--- src/rtl/bdl_pkg.sv ---
// ----------------------------------------------------------------------------
// bdl_pkg
// Shared constants for the buffer-descriptor list (BDL) descriptor FIFO.
// Defines the default descriptor length, the word layout inside one
// descriptor and the "unused slot" flag pattern.
// No ports (package).
// ----------------------------------------------------------------------------
package bdl_pkg;

    // Words per buffer descriptor.
    localparam int DESC_WORDS = 6;

    // Word layout of one descriptor.
    localparam int W_FLAG  = 0;
    localparam int W_ADDRH = 1;
    localparam int W_ADDRL = 2;
    localparam int W_LEN   = 3;
    localparam int W_ST1   = 4;
    localparam int W_ST2   = 5;

    // Flag word value marking a descriptor slot as unused.
    localparam logic [15:0] FLAG_UNUSED = 16'hFFFF;

endpackage : bdl_pkg

--- src/rtl/bdl_desc_ram.sv ---
// ----------------------------------------------------------------------------
// bdl_desc_ram
// Descriptor storage: flat DEPTH*WORDS x DW array addressed by
// {slot, word}, flattened as slot*WORDS + word so no addresses are wasted
// when WORDS is not a power of two.
// Ports:
//   clk                      write clock
//   we, wr_slot, wr_word,    synchronous write port
//   wr_data
//   rd_slot, rd_word         asynchronous read address
//   rd_data                  asynchronous read data
// ----------------------------------------------------------------------------
module bdl_desc_ram #(
    parameter  int DEPTH = 4,
    parameter  int WORDS = 6,
    parameter  int DW    = 16,
    localparam int AW    = $clog2(DEPTH),
    localparam int WI    = $clog2(WORDS),
    localparam int AD    = $clog2(DEPTH * WORDS)
) (
    input  logic          clk,
    input  logic          we,
    input  logic [AW-1:0] wr_slot,
    input  logic [WI-1:0] wr_word,
    input  logic [DW-1:0] wr_data,
    input  logic [AW-1:0] rd_slot,
    input  logic [WI-1:0] rd_word,
    output logic [DW-1:0] rd_data
);

    logic [DW-1:0] mem [DEPTH*WORDS];

    function automatic logic [AD-1:0] flat_addr(input logic [AW-1:0] slot,
                                                input logic [WI-1:0] word);
        return AD'(int'(slot) * WORDS + int'(word));
    endfunction

    // NOTE: storage carries no reset; a memory array with a reset cannot map
    // onto RAM primitives, and the queue pointers already mark every slot
    // as invalid after reset.
    always_ff @(posedge clk) begin
        if (we) begin
            mem[flat_addr(wr_slot, wr_word)] <= wr_data;
        end
    end

    // Out-of-range word indices are masked to zero by the caller.
    assign rd_data = mem[flat_addr(rd_slot, rd_word)];

endmodule : bdl_desc_ram

--- src/rtl/bdl_desc_fifo.sv ---
// ----------------------------------------------------------------------------
// bdl_desc_fifo
// Circular queue of DEPTH buffer descriptors, WORDS words each.
// The fetch sequencer loads descriptors word-serially at the tail; a
// descriptor becomes visible only once its last word is written. The DMA
// engine reads the head descriptor at any word index, writes status back
// into it and pops it.
//
// Optional feature macro: BDL_DESC_ERR_EN (sticky overflow/underflow flags).
//
// Ports:
//   clk, rst                  clock, synchronous active-high reset
//   wr_en, wr_data, wr_abort  producer word push / discard partial descriptor
//   wr_idx                    index of the next word to be written
//   full, empty, count        occupancy of committed descriptors
//   rd_word, rd_data          combinational head-descriptor read
//   st_we, st_word, st_data   status write-back into the head descriptor
//   pop                       release the head descriptor
//   err_ovf, err_udf, err_clr sticky error flags and their clear
// ----------------------------------------------------------------------------
module bdl_desc_fifo
    import bdl_pkg::*;
#(
    parameter  int DEPTH = 4,
    parameter  int WORDS = DESC_WORDS,
    parameter  int DW    = 16,
    localparam int AW    = $clog2(DEPTH),
    localparam int WI    = $clog2(WORDS)
) (
    input  logic          clk,
    input  logic          rst,
    input  logic          wr_en,
    input  logic [DW-1:0] wr_data,
    input  logic          wr_abort,
    output logic [WI-1:0] wr_idx,
    output logic          full,
    input  logic [WI-1:0] rd_word,
    output logic [DW-1:0] rd_data,
    output logic          empty,
    output logic [AW:0]   count,
    input  logic          st_we,
    input  logic [WI-1:0] st_word,
    input  logic [DW-1:0] st_data,
    input  logic          pop,
    output logic          err_ovf,
    output logic          err_udf,
    input  logic          err_clr
);

    // Fill FSM: IDLE means no partial descriptor is pending (wr_idx == 0).
    localparam logic [0:0] ST_IDLE = 1'b0;
    localparam logic [0:0] ST_FILL = 1'b1;

    logic [AW-1:0] head_q,   head_d;
    logic [AW-1:0] tail_q,   tail_d;
    logic [AW:0]   count_q,  count_d;
    logic [WI-1:0] wr_idx_q, wr_idx_d;
    logic [0:0]    state_q,  state_d;

    logic          fill_we;
    logic          last_word;
    logic          commit;
    logic          pop_ok;
    logic          st_ok;

    logic          ram_we;
    logic [AW-1:0] ram_slot;
    logic [WI-1:0] ram_word;
    logic [DW-1:0] ram_wdata;
    logic [DW-1:0] ram_rdata;

    assign empty  = (count_q == '0);
    assign full   = (count_q == (AW+1)'(DEPTH));
    assign count  = count_q;
    assign wr_idx = wr_idx_q;

    assign fill_we   = wr_en & ~full & ~wr_abort;
    assign last_word = (wr_idx_q == WI'(WORDS - 1));
    // WORDS >= 2, so the last word is always written from the FILL state.
    assign commit    = fill_we & (state_q == ST_FILL) & last_word;
    assign pop_ok    = pop & ~empty;
    assign st_ok     = st_we & ~empty & (int'(st_word) < WORDS);

    // NOTE: every variable assigned in an always_comb gets a default first,
    // so no path leaves it unassigned and no latch is inferred.
    always_comb begin
        head_d   = head_q;
        tail_d   = tail_q;
        count_d  = count_q;
        wr_idx_d = wr_idx_q;
        state_d  = state_q;

        if (wr_abort) begin
            // Abort beats a same-cycle wr_en: the partial descriptor and
            // the word offered this cycle are both dropped.
            wr_idx_d = '0;
            state_d  = ST_IDLE;
        end else if (fill_we) begin
            if (commit) begin
                wr_idx_d = '0;
                state_d  = ST_IDLE;
                tail_d   = tail_q + 1'b1;
            end else begin
                wr_idx_d = wr_idx_q + 1'b1;
                state_d  = ST_FILL;
            end
        end

        if (pop_ok) begin
            head_d = head_q + 1'b1;
        end

        // Commit and pop in the same cycle leave the count unchanged.
        case ({commit, pop_ok})
            2'b10:   count_d = count_q + 1'b1;
            2'b01:   count_d = count_q - 1'b1;
            default: count_d = count_q;
        endcase
    end

    // NOTE: sequential state uses non-blocking assignments only, so every
    // flop samples the pre-edge value of every other flop.
    always_ff @(posedge clk) begin
        if (rst) begin
            head_q   <= '0;
            tail_q   <= '0;
            count_q  <= '0;
            wr_idx_q <= '0;
            state_q  <= ST_IDLE;
        end else begin
            head_q   <= head_d;
            tail_q   <= tail_d;
            count_q  <= count_d;
            wr_idx_q <= wr_idx_d;
            state_q  <= state_d;
        end
    end

    // Single storage write port shared by fill and status write-back. The
    // fetch sequencer and the DMA engine are not expected to write in the
    // same cycle; if they do, the fill word takes the port.
    assign ram_we    = fill_we | st_ok;
    assign ram_slot  = fill_we ? tail_q   : head_q;
    assign ram_word  = fill_we ? wr_idx_q : st_word;
    assign ram_wdata = fill_we ? wr_data  : st_data;

    bdl_desc_ram #(
        .DEPTH (DEPTH),
        .WORDS (WORDS),
        .DW    (DW)
    ) u_ram (
        .clk     (clk),
        .we      (ram_we),
        .wr_slot (ram_slot),
        .wr_word (ram_word),
        .wr_data (ram_wdata),
        .rd_slot (head_q),
        .rd_word (rd_word),
        .rd_data (ram_rdata)
    );

    assign rd_data = (~empty && (int'(rd_word) < WORDS)) ? ram_rdata : '0;

`ifdef BDL_DESC_ERR_EN
    logic err_ovf_q, err_ovf_d;
    logic err_udf_q, err_udf_d;
    logic ovf_set,   udf_set;

    assign ovf_set = wr_en & full & ~wr_abort;
    assign udf_set = (pop | st_we) & empty;

    // A set event in the same cycle wins over err_clr.
    always_comb begin
        err_ovf_d = err_ovf_q;
        err_udf_d = err_udf_q;
        if (err_clr) begin
            err_ovf_d = 1'b0;
            err_udf_d = 1'b0;
        end
        if (ovf_set) err_ovf_d = 1'b1;
        if (udf_set) err_udf_d = 1'b1;
    end

    always_ff @(posedge clk) begin
        if (rst) begin
            err_ovf_q <= 1'b0;
            err_udf_q <= 1'b0;
        end else begin
            err_ovf_q <= err_ovf_d;
            err_udf_q <= err_udf_d;
        end
    end

    assign err_ovf = err_ovf_q;
    assign err_udf = err_udf_q;
`else
    logic unused_err_clr;
    assign unused_err_clr = err_clr;
    assign err_ovf        = 1'b0;
    assign err_udf        = 1'b0;
`endif

endmodule : bdl_desc_fifo

--- config.mk ---
export PLATFORM = asap7
export DESIGN_NAME = bdl_desc_fifo
export DESIGN_NICKNAME = d
export VERILOG_FILES = /design/src/rtl/bdl_pkg.sv /design/src/rtl/bdl_desc_ram.sv /design/src/rtl/bdl_desc_fifo.sv
export SDC_FILE = /design/constraint.sdc
export NUM_CORES = 1
export LEC_CHECK = 0
export ABC_AREA = 1
export BUFFER_PORTS_ARGS = -buffer_cell BUFx4_ASAP7_75t_R
export CAP_MARGIN = 40
export CELL_PAD_IN_SITES_DETAIL_PLACEMENT = 1
export CELL_PAD_IN_SITES_GLOBAL_PLACEMENT = 2
export CORE_MARGIN = 1
export CORE_UTILIZATION = 43
export CORNER = BC
export CTS_BUF_LIST = BUFx2_ASAP7_75t_R BUFx4_ASAP7_75t_R BUFx8_ASAP7_75t_R
export DETAILED_ROUTE_END_ITERATION = 12
export PLACE_DENSITY = 0.81
export REMOVE_ABC_BUFFERS = 1
export SLEW_MARGIN = 20
export SYNTH_ARGS = -nofsm -noshare
export SYNTH_HDL_FRONTEND = slang
export SYNTH_SLANG_ARGS = --single-unit
--- constraint.sdc ---
# times in ps, capacitances in fF
create_clock -name clk -period 452 [get_ports clk]
set_input_delay 113 -clock clk [delete_from_list [all_inputs] [get_ports clk]]
set_output_delay 113 -clock clk [all_outputs]
set_load 5 [all_outputs]
==> results of run 1 <==
[path summary, 6_finish.rpt]
path | startpoint | end | slack (ps) | cells after the start
worst max register to register | count[1]$_SDFFE_PP0P_ | u_ram.mem[16][6]$_DFFE_PP_ | 104 | 11
worst min register to register | u_ram.mem[18][0]$_DFFE_PP_ | u_ram.mem[18][0]$_DFFE_PP_ | 34 | 1
worst min-delay path | u_ram.mem[18][0]$_DFFE_PP_ | u_ram.mem[18][0]$_DFFE_PP_ | 34 | 1
worst max-delay path | head_q[0]$_SDFFE_PP0P_ | rd_data[13] | -0.9 | 13
[worst register-to-register path: stages (launching register included)]
cell      delay (ps)
DFFHQNx1          54
NAND2x2           21
NOR2x2            21
OAI21x1           11
NAND2x1           33
XOR2x2            46
NOR2x1            14
OR4x2             46
NOR2x2            36
BUFx3             35
NAND2x1           13
OAI21x1            8
[registers in the layout, summed over array words and instances, names as in the netlist]
register   flops
count          3
head_q         2
state_q        1
tail_q         2
u_ram.mem    384
wr_idx         3
[cell usage in the layout (no fill, tap or decap), drive strengths merged, types with 4 or more instances in the layout]
cell    count
XNOR2       4
AND3       19
AO32       13
OA211      32
AOI21      53
BUF       313
NAND2     439
AND2       38
INV       205
OR5         6
OR3        16
DFFHQN    395
OA21      287
NAND3      67
AO21      181
NOR2      104
AND5        6
OAI21     306
[cells in the mapped netlist]
cell	n	share of area, %
OR4x2	1	0.039
AOI22x1	2	0.097
INVx1	189	2.7
NAND3x2	1	0.097
AO21x1	181	5.2
BUFx5	1	0.039
BUFx6f	1	0.048
AOI21x1	53	2.0
XNOR2x2	4	0.21
AO32x1	13	0.50
NOR2x1	93	2.7
OR4x1	2	0.068
FAx1	1	0.068
OAI21x1	306	12
NAND2x2	7	0.34
NAND3x1	66	3.5
XOR2x2	2	0.11
AND2x2	38	1.1
OR3x1	16	0.46
BUFx2	182	4.4
NOR2x2	11	0.53
INVx2	8	0.15
INVx3	2	0.048
AND5x1	6	0.23
OR2x2	1	0.029
OA22x2	1	0.048
OA21x2	287	9.7
OAI22x1	1	0.048
TIELOx1	1	0.014
OA211x2	32	1.2
BUFx3	16	0.46
AND3x1	19	0.55
AND4x1	2	0.068
BUFx4f	9	0.35
NAND2x1	432	13
OR5x1	6	0.23
DFFHQNx1	395	38
[power by group through the flow]
stage	sequential [mW]	clock, mW	combinational, mW
finish	1.97	1.12	2.07
global route	1.99	1.18	2.16
CTS	1.97	1.13	1.95
detailed placement	2.02	0	1.91
global placement	2.01	0	1.90
floorplan	2.00	0	1.58
[cell type report]
class / instances / area (sq um)
fillers: 4465 / 358
tie cells: 2 / 0.0875
multi-input cells: 1584 / 162
clock buffers: 69 / 11.3
clock inverters: 6 / 0.394
well taps: 243 / 7.09
inverters: 199 / 9.03
flip-flops and latches: 395 / 115
repair buffers: 244 / 29.9
[stage by stage]
step                      instances  area (sq um)  utilization [%]  worst slack [ps]
final                          2742           335             48.4            -0.886
after floorplan                2180           286                -              -783
after CTS                      2706           328             47.4             -3.49
after global placement         2627           315             45.5             -2.16
after global routing           2742           335             48.4             -11.1
after detailed placement       2627           315             45.5             -3.18
[cell families (layout without fill, tap and decap cells)]
kind of cell	Yosys count	count (layout)	synth area share [%]
other	1	2	0.0145
flip-flops	395	395	38.2
AND/OR/NAND/NOR	701	701	22.5
AO/OA/AOI/OAI	876	876	30.7
buffers and inverters	408	518	8.23
XOR/XNOR	6	6	0.319
adder cells (fa/ha/maj)	1	1	0.0676
[layer usage]
metal  up-vias  global-route usage [%]
M1        8031                       -
M2       11800                    24.2
M3         651                    22.2
M4         110                    1.63
M5           0                    1.51
M6           0                       0
M7           -                       0
[what timing repair did]
action                                  4_1_cts  5_1_grt
endpoints found under the hold margin         0        0
cloned                                        0        8
endpoints found under the setup margin       16       16
gates resized for setup                      22       74
setup buffers                                 4       28
pin swaps                                     2       31
==> impl_results.rst, run 1 <==
.. list-table::
   :header-rows: 1

   * - Metric
     - Value
   * - I/O Pins
     - 71
   * - Fraction of the cycle the final worst path needs
     - 100%
   * - P per Cell Area
     - 15400 nW/um^2
   * - Post-detailed-route DRC marker count
     - 0
   * - Area growth, synth to finish
     - 11.1%
   * - Unrepaired setup endpoints after global routing
     - true
   * - Insertion delay of the later-clocked pin in the worst-skew pair
     - about 66 ps
   * - WL per Instance
     - between 2 and 3 microns
   * - Longest individual stage delay on the worst path
     - 50 ps
   * - Setup tns final
     - -0.888 ps
   * - Number of design-rule violations left by the first detailed-router iteration
     - 281
   * - Status
     - finished, violations left
   * - Number of buffers created by CTS
     - 48
   * - Share of layout cells above drive strength 1
     - 28.9%
   * - Leakage
     - around 220 nW
   * - Final hold vios
     - 0
   * - Rows
     - between 90 and 100
   * - Ordered cell list for the critical path
     - BUFx6f, XNOR2x2, BUFx3, BUFx6f, BUFx6f, NOR2x1, AO21x1, AO21x1, AO21x1, AND2x2, AO21x1, AOI21x1, BUFx6f
   * - FMAX
     - 2210 MHz
   * - Sequential area share after synthesis
     - 38.2%
   * - Number of distinct library cells after synthesis
     - 37
   * - Detailed-route via count
     - around 21000
   * - Power share of the combinational group
     - between 40% and 50%
   * - Final routed wirelength across all metal layers
     - between 6000 and 7000 microns
   * - Total Power
     - slightly above 5 mW
   * - Crit path time final
     - 453 ps
   * - Die Outline Area
     - 812 sq um
   * - Number of I/O port buffers
     - 67
   * - Fraction of power consumed by the clock network
     - 21.7%
   * - Final setup skew
     - between 5 and 6 ps
   * - Violations in the final reports
     - negative setup slack
   * - Worst hold slack across all endpoints
     - about 34 ps
   * - CTS max path bufs
     - 3
   * - Slew headroom
     - approximately 60%
   * - Hold/Removal Path Class
     - flop to flop
   * - Starting density of the core
     - 43.6%
   * - Number of detailed-routing iterations run before antenna repair
     - 6
   * - Largest vdd supply drop
     - 4.07 mV
   * - Worst-path clk slew
     - 12 ps
   * - Fin nets
     - 2520
   * - Via density per instance
     - 7.51
   * - Global-route wire length before repair
     - roughly 11000 microns
   * - Clock tree root driver cell
     - BUFx8
   * - Max stage delay cell, worst path
     - DFFHQNx2
   * - Number of failing setup endpoints in the final timing report
     - 2
   * - Internal Power
     - between 3 and 4 mW
   * - CTS tree
     - built
   * - CTS H-tree lvls
     - 2
   * - Antenna Cells
     - 0
   * - Uppermost signal routing layer after detailed routing
     - M5
   * - Synth Cell Area
     - 302 sq um
   * - Number of hold-repair buffers added at the cts stage
     - 0
   * - Start-to-end type of the worst setup path
     - flop to primary output
   * - Via count of the first global-routing pass
     - 19900
   * - Yosys warning count
     - 1
   * - Post-synthesis average cell area
     - 0.126 sq um
   * - Required arrival time at the worst endpoint
     - approximately 340 ps
   * - Crit path setup slack, layout
     - -0.886 ps
   * - Detailed-placement wirelength estimate
     - 4810 microns
   * - M4 wirelength from detailed routing
     - 377 microns
   * - WP data arrival
     - between 300 and 400 ps
   * - Kind of start point of the critical path
     - flop
   * - Chip width
     - 28.5 microns
   * - Core Footprint
     - 693 sq um
   * - Reported max-cap violation count
     - 0
   * - Die extent in y
     - 28.5 microns
   * - Kind of capture point of the worst setup path
     - primary output
   * - Switching power as a share of total power
     - 34.1%
   * - Synthesized netlist cell count
     - 2388
   * - Sink count of the clock tree
     - 395
   * - Kind of cell with the highest combined delay on the critical path
     - buffers and inverters
   * - Number of routed nets with antenna violations
     - 0
   * - Total routed wire length on the M2 layer
     - 2910 microns
   * - Sequential power share
     - 38.2%
   * - Count of buffer and inverter cells on the critical path
     - 5
   * - Overall overflow remaining after global route
     - 0
   * - Length of routed M3 wiring
     - ~3600 microns
   * - Biggest fanout along the worst timing path
     - 7
   * - Max-slew violation count
     - 0
   * - Total track usage
     - 10.3%
   * - Maximum number of pins on one net before global-route repair
     - 49
   * - Reported net switching power
     - roughly 1.8 mW
   * - Seq cells post-synth
     - 395
   * - Gp weighted congestion
     - 0.565
   * - Slew @ Worst Pin
     - about 130 ps
Power figures use the tool's default switching activity.
==> run 2, diff against run 1 <==
--- a/config.mk
+++ b/config.mk
@@ -5,7 +5,7 @@
 export SDC_FILE = /design/constraint.sdc
 export NUM_CORES = 1
 export LEC_CHECK = 0
-export ABC_AREA = 1
+export ABC_AREA = 0
 export BUFFER_PORTS_ARGS = -buffer_cell BUFx4_ASAP7_75t_R
 export CAP_MARGIN = 40
 export CELL_PAD_IN_SITES_DETAIL_PLACEMENT = 1
@@ -15,7 +15,7 @@
 export CORNER = BC
 export CTS_BUF_LIST = BUFx2_ASAP7_75t_R BUFx4_ASAP7_75t_R BUFx8_ASAP7_75t_R
 export DETAILED_ROUTE_END_ITERATION = 12
-export PLACE_DENSITY = 0.81
+export PLACE_DENSITY = 0.8
 export REMOVE_ABC_BUFFERS = 1
 export SLEW_MARGIN = 20
 export SYNTH_ARGS = -nofsm -noshare
==> impl_results.rst, run 2 <==
.. list-table::
   :header-rows: 1

   * - Metric
     - Value
   * - WL per Instance
     - 2.84 microns (was 2.54 microns)
   * - Slew @ Worst Pin
     - 150 ps (was 127 ps)
   * - Total Power
     - 6.43 mW (was 5.16 mW)
   * - Commonest cells after routing, fill and taps aside
     - DFFHQNx1, NAND2x1, AOI21x1 (was NAND2x1, DFFHQNx1, OAI21x1)
   * - Number of design-rule violations left by the first detailed-router iteration
     - 425 (was 281)
   * - Synth Cell Area
     - 289 sq um (was 302 sq um)
   * - Kind of capture point of the worst setup path
     - primary output (unchanged)
   * - Most common cell after layout, fill and taps aside
     - DFFHQNx1 (was NAND2x1)
   * - FMAX
     - 2000 MHz (was 2210 MHz)
   * - Worst-path clk slew
     - 12 ps (about the same)
   * - Share of layout cells above drive strength 1
     - 33.0% (was 28.9%)
   * - Fin nets
     - 2269 (was 2520)
   * - Fraction of the cycle the final worst path needs
     - 111% (was 100%)
   * - Starting density of the core
     - 43.6% (about the same)
   * - Biggest fanout along the worst timing path
     - 6 (was 7)
   * - Largest register FFs
     - 384 (unchanged)
   * - Reported max-cap violation count
     - 0 (unchanged)
   * - Clock tree root driver cell
     - BUFx8 (unchanged)
   * - CTS H-tree lvls
     - 2 (unchanged)
   * - Via count of the first global-routing pass
     - 18800 (was 19900)
   * - I/O Pins
     - 71 (unchanged)
   * - Required arrival time at the worst endpoint
     - 339 ps (about the same)
   * - Number of failing setup endpoints in the final timing report
     - 16 (was 2)
   * - Ordered cell list for the critical path
     - XOR2x2, FAx1, BUFx3, BUFx6f, NOR2x2, BUFx6f, AO33x2, OR3x1, AO21x1, OA211x2, BUFx6f (was BUFx6f, XNOR2x2, BUFx3, BUFx6f, BUFx6f, NOR2x1, AO21x1, AO21x1, AO21x1, AND2x2, AO21x1, AOI21x1, BUFx6f)
   * - Max-slew violation count
     - 0 (unchanged)
   * - Longest individual stage delay on the worst path
     - 50 ps (about the same)
   * - WP data arrival
     - 388 ps (was 340 ps)
   * - Final routed wirelength across all metal layers
     - 7080 microns (was 6970 microns)
   * - Rows
     - 95 (was 97)
   * - Post-detailed-route DRC marker count
     - 0 (unchanged)
   * - Post-synth top area share
     - 39.8% (was 38.2%)
   * - Detailed-placement wirelength estimate
     - 5120 microns (was 4810 microns)
   * - Post-route core utilization
     - 47.4% (was 48.4%)
   * - Number of buffers created by CTS
     - 47 (was 48)
   * - Hold/Removal Path Class
     - flop to flop (unchanged)
   * - Kind of cell with the highest combined delay on the critical path
     - compound AO/OA/AOI/OAI gates (was buffers and inverters)
   * - Kind of start point of the critical path
     - flop (unchanged)
   * - Slew headroom
     - 53.2% (was 60.3%)
   * - Share of synthesized registers carrying an async set or reset
     - 0% (unchanged)
   * - Cell taking the most area after synthesis
     - DFFHQNx1 (unchanged)
   * - Total track usage
     - 10.7% (was 10.3%)
   * - Sink count of the clock tree
     - 395 (unchanged)
   * - Sequential area share after synthesis
     - 39.8% (was 38.2%)
   * - Via density per instance
     - 8.04 (was 7.51)
   * - CTS max path bufs
     - 3 (unchanged)
   * - Insertion delay of the later-clocked pin in the worst-skew pair
     - 66 ps (about the same)
   * - Ranking of synthesized cells by area
     - DFFHQNx1, AOI21x1, NAND2x1, AND3x1, AND2x2 (was DFFHQNx1, NAND2x1, OAI21x1, OA21x2, AO21x1)
   * - Unrepaired setup endpoints after global routing
     - true (unchanged)
   * - Yosys warning count
     - 1 (unchanged)
   * - Max stage delay cell, worst path
     - DFFHQNx2 (unchanged)
   * - Leakage
     - 213 nW (was 223 nW)
   * - Violations in the final reports
     - negative setup slack (unchanged)
   * - Area growth, synth to finish
     - 8.63% (was 11.1%)
   * - Crit path setup slack, layout
     - -49.2 ps (was -0.886 ps)
   * - CTS tree
     - built (unchanged)
   * - Synthesized netlist cell count
     - 2169 (was 2388)
   * - Number of I/O port buffers
     - 67 (unchanged)
   * - Number of routed nets with antenna violations
     - 0 (unchanged)
   * - Number of detailed-routing iterations run before antenna repair
     - 4 (was 6)
   * - Library cell with the highest instance count after synthesis
     - DFFHQNx1 (was NAND2x1)
   * - Status
     - finished, violations left (unchanged)
   * - Overall overflow remaining after global route
     - 0 (unchanged)
   * - Final setup skew
     - 4.01 ps (was 5.28 ps)
   * - Chip width
     - 27.9 microns (was 28.5 microns)
   * - Crit path time final
     - 501 ps (was 453 ps)
   * - Start-to-end type of the worst setup path
     - flop to primary output (unchanged)
   * - Largest vdd supply drop
     - 5.28 mV (was 4.07 mV)
   * - Number of hold-repair buffers added at the cts stage
     - 0 (unchanged)
   * - Antenna Cells
     - 0 (unchanged)
   * - Worst hold slack across all endpoints
     - 35.4 ps (was 34.1 ps)
   * - Top cells by count, synth
     - DFFHQNx1, NAND2x1, AOI21x1 (was NAND2x1, DFFHQNx1, OAI21x1)
   * - Critical path's most frequent cell
     - BUFx6f
   * - Global-route wire length before repair
     - 10700 microns (was 10600 microns)
   * - Maximum number of pins on one net before global-route repair
     - 36 (was 49)
   * - Core Footprint
     - 663 sq um (was 693 sq um)
   * - Leading register cell type out of synthesis
     - DFFHQNx1 (unchanged)
   * - Post-synthesis average cell area
     - 0.133 sq um (was 0.126 sq um)
   * - Final hold vios
     - 0 (unchanged)
   * - Detailed-route via count
     - 20000 (was 20600)
   * - Pre-CTS worst setup slack
     - -53.3 ps (was -3.18 ps)
   * - Die Outline Area
     - 781 sq um (was 812 sq um)
   * - Setup tns final
     - -692 ps (was -0.888 ps)
   * - Die extent in y
     - 27.9 microns (was 28.5 microns)
   * - Count of buffer and inverter cells on the critical path
     - 4 (was 5)
   * - Seq cells post-synth
     - 395 (unchanged)
   * - Gp weighted congestion
     - 0.572 (was 0.565)
   * - Number of distinct library cells after synthesis
     - 38 (was 37)
   * - P per Cell Area
     - 20400 nW/um^2 (was 15400 nW/um^2)
   * - Register bank with the most flops
     - u_ram.mem (unchanged)
-- run 2: cell types whose count changed in the layout (fill, tap and decap cells not counted), sizes merged, moves of 27 or more --
cell / change
BUF: -27
AND2: +125
NAND2: -82
AOI21: +276
OA211: +50
NOR2: -98
INV: -137
OA21: -202
AND3: +186
AO21: -120
NAND3: -67
AO33: +49
OR2: +37
OAI21: -272
-- run 2: worst paths after layout --
kind	start	to	slack [ps]	cells past startpoint
min reg2reg	u_ram.mem[23][12]$_DFFE_PP_	u_ram.mem[23][12]$_DFFE_PP_	35	1
max reg2reg	count[0]$_SDFFE_PP0P_	u_ram.mem[13][13]$_DFFE_PP_	119	8
min	u_ram.mem[23][12]$_DFFE_PP_	u_ram.mem[23][12]$_DFFE_PP_	35	1
max	head_q[0]$_SDFFE_PP0P_	rd_data[4]	-49	11
-- run 2: cells by family after synthesis --
family                     count (synthesis)  share of synthesized area (%)
other                                      1                         0.0151
DFF                                      395                           39.8
and+or+nand+nor                          822                           25.4
xor gates and xnor gates                  16                          0.892
adders and majority gates                  1                         0.0705
AOI/OAI and AO/OA                        663                           26.6
buffers and inverters                    271                           7.30
-- run 2: repair_timing --
action                     4_1_cts  5_1_grt
setup buffers                    2        1
resized for setup               58        5
gates cloned                     6        0
hold endpoints to repair         0        0
pin swaps                       38       33
setup endpoints to repair       16       16
-- run 2: cell type report --
| type | instances | area, sq um |
|---|---|---|
| Clock buffer | 76 | 11.4 |
| Timing Repair Buffer | 210 | 24.4 |
| Multi-Input combinational cell | 1502 | 153 |
| Tap cell | 238 | 6.94 |
| Tie cell | 2 | 0.0875 |
| Inverter | 65 | 2.90 |
| Sequential cell | 395 | 115 |
| Fill cell | 4138 | 349 |
| Clock inverter | 3 | 0.204 |
-- run 2: through the flow --
stage | area, sq um | instances
floorplan | 271 | 1964
global placement | 298 | 2387
detailed placement | 300 | 2403
CTS | 314 | 2490
global route | 314 | 2491
finish | 314 | 2491
-- run 2: routing by layer --
metal,wire (microns),vias up,track usage (%)
M7,0,-,0
M3,3630,761,23.0
M1,-,7573,-
M6,0,0,0
M5,150,0,1.86
M2,2880,11600,25.0
M4,410,130,1.72
-- run 2: where the power goes --
part | total [mW] | internal [mW] | switching, mW
clock | 1.10 | 0.622 | 0.480
combinational | 2.62 | 1.33 | 1.28
sequential | 2.71 | 2.26 | 0.443
